$ cat src/rtl/hdmi_tx_link_ctrl.sv
// TMDS link bring-up sequencer: serializer reset, filtered PLL lock, control-token
// settle period, then video pass-through; loss of lock returns the link to reset.
module hdmi_tx_link_ctrl #(
  parameter int unsigned RESET_CYCLES  = 16,
  parameter int unsigned LOCK_FILT     = 64,
  parameter int unsigned LOCK_TIMEOUT  = 262144,
  parameter int unsigned SETTLE_CYCLES = 1024,
  parameter logic [9:0]  CTRL_SYMBOL   = 10'b1101010100,
  parameter logic [9:0]  CLK_PATTERN   = 10'b0000011111
) (
  input  logic             clk_pixel,
  input  logic             reset_n,
  input  logic             pll_locked,
  input  logic             video_en,
  input  logic [2:0][9:0]  tmds_vid_in,
  output logic [3:0][9:0]  tmds_par_out,
  output logic             ser_reset,
  output logic             link_ready,
  output logic [1:0]       link_state,
  output logic [7:0]       relock_count
);

  localparam logic [1:0] ST_HOLD   = 2'd0;
  localparam logic [1:0] ST_WAIT   = 2'd1;
  localparam logic [1:0] ST_SETTLE = 2'd2;
  localparam logic [1:0] ST_ACTIVE = 2'd3;

  localparam logic [19:0] RC_LAST = 20'(RESET_CYCLES - 1);
  localparam logic [19:0] LF_LAST = 20'(LOCK_FILT - 1);
  localparam logic [19:0] LT_LAST = 20'(LOCK_TIMEOUT - 1);
  localparam logic [19:0] SC_LAST = 20'(SETTLE_CYCLES - 1);

  logic             r_sync1;
  logic             r_lock_s;
  logic [1:0]       r_state;
  logic [19:0]      r_cnt;
  logic [19:0]      r_tmo;
  logic [7:0]       r_relock;
  logic [3:0][9:0]  r_par;

  logic [1:0]       w_state_nxt;
  logic [19:0]      w_cnt_nxt;
  logic [19:0]      w_tmo_nxt;
  logic             w_relock_inc;
  logic             w_pass;
  logic [3:0][9:0]  w_par_nxt;

  // Two-flop synchronizer for the asynchronous PLL lock
  always_ff @(posedge clk_pixel or negedge reset_n) begin
    if (!reset_n) begin
      r_sync1  <= 1'b0;
      r_lock_s <= 1'b0;
    end else begin
      r_sync1  <= pll_locked;
      r_lock_s <= r_sync1;
    end
  end

  // Next-state and counter logic
  always_comb begin
    w_state_nxt  = r_state;
    w_cnt_nxt    = r_cnt;
    w_tmo_nxt    = r_tmo;
    w_relock_inc = 1'b0;
    case (r_state)
      ST_HOLD: begin
        if (r_cnt == RC_LAST) begin
          w_state_nxt = ST_WAIT;
          w_cnt_nxt   = 20'd0;
          w_tmo_nxt   = 20'd0;
        end else begin
          w_cnt_nxt = r_cnt + 20'd1;
        end
      end
      ST_WAIT: begin
        w_tmo_nxt = r_tmo + 20'd1;
        if (r_lock_s && (r_cnt == LF_LAST)) begin
          w_state_nxt = ST_SETTLE;
          w_cnt_nxt   = 20'd0;
          w_tmo_nxt   = 20'd0;
        end else if (r_tmo == LT_LAST) begin
          w_state_nxt = ST_HOLD;
          w_cnt_nxt   = 20'd0;
          w_tmo_nxt   = 20'd0;
        end else if (r_lock_s) begin
          w_cnt_nxt = r_cnt + 20'd1;
        end else begin
          w_cnt_nxt = 20'd0;
        end
      end
      ST_SETTLE: begin
        if (!r_lock_s) begin
          w_state_nxt  = ST_HOLD;
          w_cnt_nxt    = 20'd0;
          w_tmo_nxt    = 20'd0;
          w_relock_inc = 1'b1;
        end else if (r_cnt == SC_LAST) begin
          w_state_nxt = ST_ACTIVE;
          w_cnt_nxt   = 20'd0;
        end else begin
          w_cnt_nxt = r_cnt + 20'd1;
        end
      end
      ST_ACTIVE: begin
        if (!r_lock_s) begin
          w_state_nxt  = ST_HOLD;
          w_cnt_nxt    = 20'd0;
          w_tmo_nxt    = 20'd0;
          w_relock_inc = 1'b1;
        end else begin
          w_state_nxt = ST_ACTIVE;
        end
      end
      default: begin
        w_state_nxt = ST_HOLD;
        w_cnt_nxt   = 20'd0;
        w_tmo_nxt   = 20'd0;
      end
    endcase
  end

  // Gating on lock_s too makes the lanes fall back to control tokens on the
  // same edge that leaves ACTIVE, not one cycle later.
  always_comb begin
    w_pass    = (r_state == ST_ACTIVE) && r_lock_s && video_en;
    w_par_nxt = {CLK_PATTERN, CTRL_SYMBOL, CTRL_SYMBOL, CTRL_SYMBOL};
    if (w_pass) begin
      w_par_nxt[2:0] = tmds_vid_in;
    end else begin
      w_par_nxt[2:0] = {CTRL_SYMBOL, CTRL_SYMBOL, CTRL_SYMBOL};
    end
  end

  // State, counters, relock counter and lane registers
  always_ff @(posedge clk_pixel or negedge reset_n) begin
    if (!reset_n) begin
      r_state  <= ST_HOLD;
      r_cnt    <= 20'd0;
      r_tmo    <= 20'd0;
      r_relock <= 8'd0;
      r_par    <= {CLK_PATTERN, CTRL_SYMBOL, CTRL_SYMBOL, CTRL_SYMBOL};
    end else begin
      r_state <= w_state_nxt;
      r_cnt   <= w_cnt_nxt;
      r_tmo   <= w_tmo_nxt;
      r_par   <= w_par_nxt;
      if (w_relock_inc && (r_relock != 8'hFF)) begin
        r_relock <= r_relock + 8'd1;
      end else begin
        r_relock <= r_relock;
      end
    end
  end

  assign tmds_par_out = r_par;
  assign link_state   = r_state;
  assign ser_reset    = (r_state == ST_HOLD);
  assign link_ready   = (r_state == ST_ACTIVE);
  assign relock_count = r_relock;

endmodule
$ cat config.mk
export PLATFORM = asap7
export DESIGN_NAME = hdmi_tx_link_ctrl
export DESIGN_NICKNAME = d
export VERILOG_FILES = /design/src/rtl/hdmi_tx_link_ctrl.sv
export SDC_FILE = /design/constraint.sdc
export NUM_CORES = 1
export LEC_CHECK = 0
export CORE_ASPECT_RATIO = 1.25
export CORE_MARGIN = 1
export CORE_UTILIZATION = 25
export CORNER = BC
export CTS_CLUSTER_DIAMETER = 10
export DETAILED_ROUTE_END_ITERATION = 16
export DONT_BUFFER_PORTS = 1
export GPL_TIMING_DRIVEN = 0
export HOLD_SLACK_MARGIN = 2.0
export PLACE_DENSITY = 0.4
export SLEW_MARGIN = 25
export SYNTH_ARGS = -nofsm -noshare
export SYNTH_HDL_FRONTEND = slang
export SYNTH_SLANG_ARGS = --single-unit
$ cat constraint.sdc
# times in ps, capacitances in fF
create_clock -name clk_pixel -period 515 [get_ports clk_pixel]
set_clock_uncertainty 5 [all_clocks]
set_input_delay 77.25 -clock clk_pixel [delete_from_list [all_inputs] [get_ports clk_pixel]]
set_output_delay 77.25 -clock clk_pixel [all_outputs]
set_load 1 [all_outputs]
Word-level counts from Yosys, hierarchy flattened
Index checks and enable logic that the tools add are counted.
{"block": "word_totals", "inputBits": 34, "wordCells": 55, "regBits": 82, "out_inout_bits": 52}
{"block": "classes", "n_addsub": 3, "reduce_logical": 8, "mux": 22, "n_eq_ne": 13}
{"cell": "$mux 20", "n": 10}
{"cell": "$pmux 20 s4", "n": 1}
{"cell": "$pmux 20 s3", "n": 1}
{"cell": "$add 20x1->20 const B", "n": 2}
{"cell": "$mux 30", "n": 1}
{"cell": "$eq 20x10->1 const B", "n": 1}
{"cell": "$eq 20x18->1 const B", "n": 1}
{"cell": "$eq 20x4->1 const B", "n": 1}
{"cell": "$eq 20x6->1 const B", "n": 1}
{"cell": "$mux 2", "n": 6}
{"cell": "$add 8x1->8 const B", "n": 1}
{"cell": "$ne 8x8->1 const B", "n": 1}
{"cell": "$pmux 2 s4", "n": 1}
{"cell": "$ne 3x3->1 const B", "n": 2}
{"cell": "$eq 2x2->1 const B", "n": 2}
{"cell": "$logic_and 1x1->1", "n": 4}
{"cell": "$ne 2x2->1 const B", "n": 2}
{"cell": "$reduce_and 3->1", "n": 1}
{"cell": "$eq 2x1->1 const B", "n": 1}
{"cell": "$logic_not 2->1", "n": 1}
{"cell": "$mux 1", "n": 2}
{"cell": "$ne 2x1->1 const B", "n": 1}
{"cell": "$reduce_and 2->1", "n": 1}
{"cell": "$reduce_or 2->1", "n": 1}

Longest topological paths before layout
Gate-level depths: netlist of run 1.
{"block": "depth", "depth_word": 5, "mapped_depth": 8, "depth_no_buf": 6}

Worst setup path after synthesis of run 1
Ideal clock, no wire load.
{"block": "synth_path", "path_kind": "register to register", "from": "reg r_cnt[0]", "to": "reg r_tmo[8]", "synth_period_minus_slack_ps": 255.0, "setup_ps": 14.6, "setup_slack_ps": 260.0, "arrival_ps": 235.4, "path_buffers": 1, "required_ps": 495.4, "path_stages_with_launch": 8, "path_cell_list": "DFFASRHQNx1 -> OR4x2 -> OR3x1 -> OR5x2 -> AO21x1 -> BUFx6f -> XOR2x2 -> AND2x4"}
{"block": "synth_between", "elab_chain_cells": 4, "word_cells_on_any_way": 7, "classes_between": "eq/ne (3); mux (2); reduce/logical (2)"}
{"item": "start: declaration", "line_no": "36", "source": "logic [19:0] r_cnt;"}
{"item": "start signal: assignment", "line_no": "144", "source": "r_cnt <= w_cnt_nxt;"}
{"item": "$eq 20x6->1", "line_no": "77", "source": "if (r_lock_s && (r_cnt == LF_LAST)) begin"}
{"item": "$logic_and 1x1->1", "line_no": "77"}
{"item": "$mux 20", "line_no": "77"}
{"item": "$pmux 20 s3", "line_no": "65", "source": "case (r_state)"}
{"item": "end signal: assignment", "line_no": "145", "source": "r_tmo <= w_tmo_nxt;"}
{"item": "end: declaration", "line_no": "37", "source": "logic [19:0] r_tmo;"}
Several ways; a longest one is shown, not always the timed one.
A chain may end at the register's enable or synchronous reset.

Worst setup path after layout of run 1
Ends and elaborated chain as after synthesis.

==> results.tsv, run 1 <==
metric	value	unit
start_util	25.5	%
port_buffers	0	
dr.pass1.iters	3	
fillers	1092	
p_per_area	4990	nW/µm²
max_freq	3.70	GHz
fin_total_pwr	336	µW
dpl.hpwl	844	µm
grt_pass1_vias	3472	
finalSetupTns	0	ps
maxCapViolCount	0	
power.leakage	0.0319	µW
cts_setup_buffers	0	
hold_buffers	0	
setup_ws	245	ps
drt_iter0_drc	55	
cts_max_path_buffers	2	
drc_errors	0	
syn_avg_cell_area	0.152	µm²
regToRegStartpoint	r_cnt[0]$_DFFE_PN0P_	
fin_nets	516	
regToRegSetupSlack	245	ps
die_y	19.0	µm
ctsHtreeMaxLevel	3	
rr_worst_depth	7	
slew_headroom	73.2	%
cp-start-kind	register	
hold_path_class	input port to asynchronous set/reset pin	
rsz0062_at_grt	false	
cts_sinks	82	
crit_end	r_tmo[8]$_DFFE_PN0P_	
synth_seq_cells	82	
ys_warn_count	1	
ant_nets	0	
end_kind	register	
grt_overflow	0	
setup.worst_path.start	r_cnt[0]$_DFFE_PN0P_	
yosysUniqueCellTypes	32	
wl	1.17	mm
syn_inst	381	
hold_viol	0	
slew_viol_final	0	
final_layout_size_suffix_gt1_share	24.4	%
diodes	0	
crit_fanout	7	
grt_max_degree	83	
area_growth	16.4	%
path_clk_slew	20	ps
cts_tree	built	
die_w	15.6	µm
worstSetupPathType	register to register	
place_ws	246	ps
num_rows	62	
num_vias	3632	
cts-root-buf	BUFx4	
ys_seq_area_share	53.8	%
register_area	31.1	µm²
cp.required	547	ps
routed_via_density	5.94	
place_area	65.3	µm²
core_area	227	µm²
wire_per_inst	1.91	µm
clk_latency	49	ps
numCtsBuffers	9	
vdd_drop_max	1.67	mV
num_io_pins	86	
die_area	296	µm²
netlist_area	57.8	µm²
cts_resized	0	
gp_congestion	0.516	
status	finished, final reports clean	
cp.arrival	302	ps
multiInputGateArea	22.6	µm²
holdWs	7.29	ps
grt_usage	4.89	%
grt_first_pass_wirelength	1.82	mm
post-route-min-period	270	ps
final_cell_area	67.3	µm²
period_share	52.4	%
finalSetupViolCount	0	
max_slew.worst_pin.slew	85.9	ps
r2r_end	r_tmo[8]$_DFFE_PN0P_	
## synth_stat cells, drive strengths merged
cell       instances  area share (%)
OR4               10             1.8
OR3               27             4.1
INV               44             3.3
OR5                6             1.2
TIEHI              1           0.076
AOI22              1            0.25
TIELO              1           0.076
NOR2               3            0.45
NAND2             25             3.8
NAND3              1            0.28
AND5               1            0.20
OA211              6             1.2
AND2              16             2.5
AOI21              1            0.20
DFFASRHQN         82              54
XOR2               9             2.5
OA21               4            0.71
AOI211             1            0.30
NOR3               4             1.1
XNOR2              4             1.1
OR2               34             5.3
OAI21             19             3.8
AO21               7             1.1
AND4               4            0.71
AND3              43             6.5
BUF               27             3.5
## stage by stage
step                      std cells  utilization [%]
final                           611             29.6
after CTS                       611             29.6
after detailed placement        595             28.8
after global routing            611             29.6
after global placement          595             28.8
after floorplan                 471                -
## final cells by class
class / instances / share of cell area (%)
clock inverters: 4 / 0.542
inverters: 44 / 2.86
plain buffers: 27 / 3.03
multi-input cells: 226 / 33.7
clock buffers: 12 / 2.32
flip-flops and latches: 82 / 46.2
tie cells: 92 / 5.98
well taps: 124 / 5.38
## where the power goes
group | switching (µW) | internal [µW]
logic | 9.32 | 3.16
registers | 0.822 | 149
clock network | 91.6 | 82.0
total | 102 | 234
## worst max-delay path, cell delays in order, from the launching register on
cell and delay (ps):
DFFASRHQNx1 54, OR4x2 43, OR3x1 30, OR5x2 50, AO21x1 21, BUFx6f 16, XOR2x2 25, AND2x4 13
## flip-flops by register name, indices dropped and copies added, names as in the netlist
register and count:
link_state 2, r_cnt 20, r_lock_s 1, r_sync1 1
r_tmo 20, relock_count 8, tmds_par_out 30
## cells by family after synthesis
kind of cell,share of synthesized area (%)
XOR/XNOR,3.61
other,0.151
AND/OR/NAND/NOR,28.0
buffers and inverters,6.86
AO/OA/AOI/OAI,7.57
flip-flops,53.8
## cells in the final DEF (no fill, tap or decap)
master and n:
AND2x2 15, BUFx8 1, DFFASRHQNx1 82, XNOR2x2 4, BUFx2 26, AOI211x1 1
OR3x1 27, INVx5 2, INVx3 1, NOR3x1 4, OR5x2 1, OAI21x1 19
AND5x1 1, NAND2x1 25, OR2x6 1, OR5x1 5, OR2x2 33, AOI22x1 1
OA21x2 4, AND2x4 1, OR4x1 9, BUFx12 2, AND4x1 4, AO21x1 7
NOR2x1 3, OA211x2 6, TIELOx1 5, AOI21x1 1, AND3x1 42, TIEHIx1 87
NAND3x1 1, BUFx4 9, AND3x2 1, XOR2x2 9, INVx1 44, OR4x2 1
INVx4 1, BUFx6f 1
## metal layers
layer	GRT usage, %	wire length (µm)
M2	9.91	434
M4	1.38	63
M6	0	0
M5	3.28	93
M3	9.60	574
M7	0	0
## worst min path at each step
stage	start	to	slack, ps	cells after the start
6_report	reset_n	tmds_par_out[15]$_DFF_PN0_	7	0
5_1_grt	reset_n	relock_count[6]$_DFFE_PN0P_	2	0
3_5_place_dp	r_sync1$_DFF_PN0_	r_lock_s$_DFF_PN0_	26	1
2_1_floorplan	r_sync1$_DFF_PN0_	r_lock_s$_DFF_PN0_	26	1
4_1_cts	reset_n	relock_count[5]$_DFFE_PN0P_	2	0
3_3_place_gp	r_sync1$_DFF_PN0_	r_lock_s$_DFF_PN0_	26	1
(Power assumes the default switching activity.)
==> run 2, diff against run 1 <==
--- a/config.mk
+++ b/config.mk
@@ -14,7 +14,7 @@
 export DONT_BUFFER_PORTS = 1
 export GPL_TIMING_DRIVEN = 0
 export HOLD_SLACK_MARGIN = 2.0
-export PLACE_DENSITY = 0.4
+export PLACE_DENSITY = 0.41
 export SLEW_MARGIN = 25
 export SYNTH_ARGS = -nofsm -noshare
 export SYNTH_HDL_FRONTEND = slang
==> constraint.sdc (replaced) <==
# times in ps, capacitances in fF
create_clock -name clk_pixel -period 230 [get_ports clk_pixel]
set_clock_uncertainty 5 [all_clocks]
set_input_delay 34.5 -clock clk_pixel [delete_from_list [all_inputs] [get_ports clk_pixel]]
set_output_delay 34.5 -clock clk_pixel [all_outputs]
set_load 1 [all_outputs]
==> run 2 against run 1 <==
Net effect:
- the flow now finishes with violations (negative setup slack)
- final area increased by 17%
- sequential share of layout area decreased by 6.8 points
- fmax increased by 8.1%
- first-iteration DRC count increased by 47%
- wire length increased by 7.5%
- setup slack got worse by 260 ps
- via count increased by 15%
- core utilization increased by 5.2 points
- critical path depth unchanged
- critical endpoint is now r_tmo[6]$_DFFE_PN0P_
- largest power group unchanged
==> results.tsv, run 2 (synthesis gave the netlist of run 1 again) <==
metric	value	unit
cp-start-kind	register	
status	finished, violations left	
fin_nets	654	
place_ws	-36.6	ps
cp.required	260	ps
worstSetupPathType	register to register	
max_freq	4.00	GHz
regToRegStartpoint	r_cnt[3]$_DFFE_PN0P_	
core_area	227	µm²
ant_nets	0	
finalSetupTns	-373	ps
max_slew.worst_pin.slew	158	ps
layout_commonest_cell	BUFx2	
start_util	25.5	%
finalSetupViolCount	38	
period_share	109	%
routed_via_density	5.56	
cts_max_path_buffers	2	
wire_per_inst	1.67	µm
die_w	15.6	µm
grt_first_pass_wirelength	2.00	mm
multiInputGateArea	23.2	µm²
gp_congestion	0.509	
place_area	65.4	µm²
grt_overflow	0	
largest_register_ffs	30	
slew_viol_final	0	
final_cell_area	79.0	µm²
area_growth	36.6	%
dr.pass1.iters	3	
hold_path_class	input port to asynchronous set/reset pin	
port_buffers	0	
numCtsBuffers	9	
fillers	1138	
post-route-min-period	250	ps
register_area	31.1	µm²
rsz0062_at_grt	true	
maxCapViolCount	0	
hold_viol	0	
die_area	296	µm²
die_y	19.0	µm
num_io_pins	86	
path_clk_slew	21	ps
cts-root-buf	BUFx4	
grt_usage	5.29	%
vdd_drop_max	3.27	mV
p_per_area	9380	nW/µm²
setup_ws	-19.8	ps
slew_headroom	50.8	%
final_layout_size_suffix_gt1_share	42.2	%
num_vias	4165	
cts_sinks	82	
wl	1.25	mm
drc_errors	0	
setup.worst_path.start	r_cnt[3]$_DFFE_PN0P_	
violations	negative setup slack	
num_rows	62	
diodes	0	
grt_pass1_vias	4232	
cp.arrival	280	ps
cts_tree	built	
power.leakage	0.0453	µW
grt_max_degree	83	
dpl.hpwl	835	µm
clk_latency	49	ps
ctsHtreeMaxLevel	3	
end_kind	register	
layout_common_cells	115 x BUFx2, 87 x TIEHIx1, 82 x DFFASRHQNx1	
drt_iter0_drc	81	
crit_fanout	5	
## run 2: changes by cell type in the layout (fill, tap and decap cells not counted), moves of 2 or more
cell,change
AND2x4,+2
BUFx3,+40
AND2x2,-2
BUFx2,+89
BUFx12,-2
OR3x2,+3
BUFx6f,+8
AO21x1,-3
OR3x1,-3
AO21x2,+3
## run 2: critical path: stages (launching register included)
cell,delay [ps]
DFFASRHQNx1,47
OR4x2,36
OR3x1,28
OR5x2,44
BUFx3,18
AO21x1,18
XOR2x2,24
AND2x2,14
## run 2: through the flow
| stage | cells | hold WS [ps] | power (µW) | util (%) |
|---|---|---|---|---|
| after floorplan | 471 | 3.71 | 372 | - |
| after global placement | 595 | 19.7 | 373 | 28.8 |
| after detailed placement | 595 | 19.5 | 373 | 28.8 |
| after CTS | 732 | 2.32 | 746 | 33.9 |
| after global routing | 749 | 3.51 | 771 | 34.8 |
| final | 749 | 6.46 | 741 | 34.8 |
## run 2: cell type report
class | instances | share of cell area, %
Inverter | 44 | 2.44
Clock inverter | 6 | 1.03
Multi-Input combinational cell | 227 | 29.4
Timing Repair Buffer | 137 | 13.7
Tap cell | 124 | 4.58
Sequential cell | 82 | 39.4
Buffer | 27 | 3.10
Clock buffer | 10 | 1.26
Tie cell | 92 | 5.10
## run 2: metal layers
metal  wire (µm)  vias to the layer above  share of wire (%)  global-route usage [%]
M7             0                        -                  0                       0
M6             0                        0                  0                       0
M5            73                        0                5.8                    2.80
M4            52                       76                4.2                    1.30
M3           681                      162                 54                    11.7
M2           446                     2295                 36                    9.93
M1             -                     1632                  -                       -
## run 2: worst paths after layout
check | end | slack [ps] | cells after the start
worst max-delay path | r_tmo[6]$_DFFE_PN0P_ | -20 | 7
worst min-delay path | relock_count[3]$_DFFE_PN0P_ | 6 | 3
worst max register to register | r_tmo[6]$_DFFE_PN0P_ | -20 | 7
worst min register to register | r_lock_s$_DFF_PN0_ | 26 | 1
max in group asynchronous | tmds_par_out[14]$_DFF_PN1_ | 131 | 3
min in group clk_pixel | tmds_par_out[3]$_DFF_PN0_ | 7 | 3
## run 2: timing repair
item / in CTS / in global routing
setup endpoints to repair: 40 / 50
pin swaps: 11 / 24
cloned: 3 / 2
setup buffers: 23 / 13
hold buffers: 95 / 2
endpoints found under the hold margin: 113 / 10
## run 2: power by group
part	total, µW	switching [µW]	internal (µW)
registers	334	1.02	333
clock network	336	215	121
logic	71.1	40.5	30.6
==> run 3, diff against run 2 <==
--- a/config.mk
+++ b/config.mk
@@ -14,7 +14,7 @@
 export DONT_BUFFER_PORTS = 1
 export GPL_TIMING_DRIVEN = 0
 export HOLD_SLACK_MARGIN = 2.0
-export PLACE_DENSITY = 0.41
+export PLACE_DENSITY_LB_ADDON = 0.25
 export SLEW_MARGIN = 25
 export SYNTH_ARGS = -nofsm -noshare
 export SYNTH_HDL_FRONTEND = slang
==> run 3 against run 2 <==
Net effect:
- the run still ends with negative setup slack unresolved
- global-route usage hardly changed
- wire length about the same
- clock power rose by 1%
- setup slack improved by 5.3 ps
- via count up 0.94%
- largest power group unchanged
- die area stayed put
- critical path type unchanged
- critical path depth unchanged
- register-to-register slack improved by 5 ps
- critical endpoint is now r_tmo[8]$_DFFE_PN0P_
==> results.tsv, run 3 (synthesis gave the netlist of run 1 again) <==
metric	value	unit
rsz0062_at_grt	true	
max_slew.worst_pin.slew	128	ps
hold_viol	0	
finalSetupTns	-234	ps
wl	1.25	mm
maxCapViolCount	0	
slew_viol_final	0	
diodes	0	
clk_latency	49	ps
cp-start-kind	register	
rr_worst_depth	7	
slew_headroom	59.9	%
cts-root-buf	BUFx4	
place_area	65.4	µm²
port_buffers	0	
core_area	227	µm²
crit_fanout	7	
fillers	1092	
vdd_drop_max	4.49	mV
power.leakage	0.0433	µW
cp.required	262	ps
path_clk_slew	26	ps
die_area	296	µm²
start_util	25.5	%
holdWs	2.81	ps
routed_via_density	5.70	
grt_pass1_vias	4191	
layout_common_cells	111 x BUFx2, 87 x TIEHIx1, 82 x DFFASRHQNx1	
p_per_area	9530	nW/µm²
numCtsBuffers	9	
drt_iter0_drc	100	
num_rows	62	
post-route-min-period	244	ps
wire_per_inst	1.70	µm
m3WireLength	689	µm
regToRegSetupSlack	-14	ps
dpl.hpwl	828	µm
setup_ws	-14.5	ps
violations	negative setup slack	
max_freq	4.09	GHz
final_cell_area	78.2	µm²
regToRegStartpoint	r_cnt[0]$_DFFE_PN0P_	
ant_nets	0	
ctsHtreeMaxLevel	3	
die_y	19.0	µm
dr_wl_m4	76	µm
cts_max_path_buffers	2	
die_w	15.6	µm
finalSetupViolCount	27	
dp_cells	595	
wl_m2	416	µm
grt_usage	5.31	%
drc_errors	0	
cts_tree	built	
num_vias	4204	
grt_max_degree	83	
largest_register_ffs	30	
fin_cells	738	
grt_overflow	0	
end_kind	register	
dr.pass1.iters	4	
cts_sinks	82	
status	finished, violations left	
r2r_end	r_tmo[8]$_DFFE_PN0P_	
fin_nets	643	
layout_commonest_cell	BUFx2	
cp.arrival	276	ps
area_growth	35.4	%
period_share	106	%
num_io_pins	86	
gp_congestion	0.535	
final_layout_size_suffix_gt1_share	41.0	%
worstSetupPathType	register to register	
hold_path_class	input port to asynchronous set/reset pin	
fin_total_pwr	746	µW
grt_first_pass_wirelength	2.01	mm
run 3: how the worst max path moves through the flow:
stage / startpoint / to / slack [ps]
after detailed placement: r_cnt[0]$_DFFE_PN0P_ / r_tmo[8]$_DFFE_PN0P_ / -35
after floorplan: r_cnt[0]$_DFFE_PN0P_ / r_tmo[8]$_DFFE_PN0P_ / -21
final: r_cnt[0]$_DFFE_PN0P_ / r_tmo[8]$_DFFE_PN0P_ / -14
after global placement: r_cnt[0]$_DFFE_PN0P_ / r_tmo[8]$_DFFE_PN0P_ / -36
after global routing: r_cnt[1]$_DFFE_PN0P_ / r_tmo[8]$_DFFE_PN0P_ / -20
after CTS: r_cnt[0]$_DFFE_PN0P_ / r_tmo[8]$_DFFE_PN0P_ / -19
run 3: area by class of cell:
class                           instances  area (µm²)  area share, %
Inverter                               44        1.92           2.46
Clock inverter                          7        1.34           1.71
Clock buffer                            9       0.919           1.17
Timing Repair Buffer                  126        9.84           12.6
Multi-Input combinational cell        227        23.0           29.4
Tie cell                               92        4.02           5.14
Tap cell                              124        3.62           4.62
Sequential cell                        82        31.1           39.7
Buffer                                 27        2.51           3.21
run 3: metrics by stage:
step | setup slack [ps] | utilization, %
after global placement | -35.7 | 28.8
after CTS | -18.8 | 34.3
after floorplan | -21.2 | -
after global routing | -19.8 | 34.5
final | -14.5 | 34.5
after detailed placement | -34.9 | 28.8
run 3: timing repair:
item                                   CTS  global route
setup buffers                           24             2
hold buffers                            96             0
gates cloned                             5             0
endpoints found under the hold margin  113             0
setup endpoints to repair               40            40
pin swaps                               27             7
run 3: critical path, stage by stage, from the launching register on:
cell	delay, ps
DFFASRHQNx1	45
OR4x2	38
OR3x1	24
OR5x2	43
AO21x1	20
BUFx6f	16
XOR2x2	25
AND2x4	13
run 3: per-layer routing:
metal / global-route usage [%] / up-vias / share of wire, %
M7: 0 / - / 0
M6: 0 / 0 / 0
M5: 2.42 / 0 / 5.5
M4: 1.75 / 85 / 6.1
M3: 12.0 / 187 / 55
M2: 9.64 / 2323 / 33
M1: - / 1609 / -
run 3: power breakdown:
part           switching [µW]  internal (µW)  total (µW)
Combinational            40.7           30.3        71.0
Sequential              0.984            333         334
Clock                     222            119         341
Total                     264            482         746
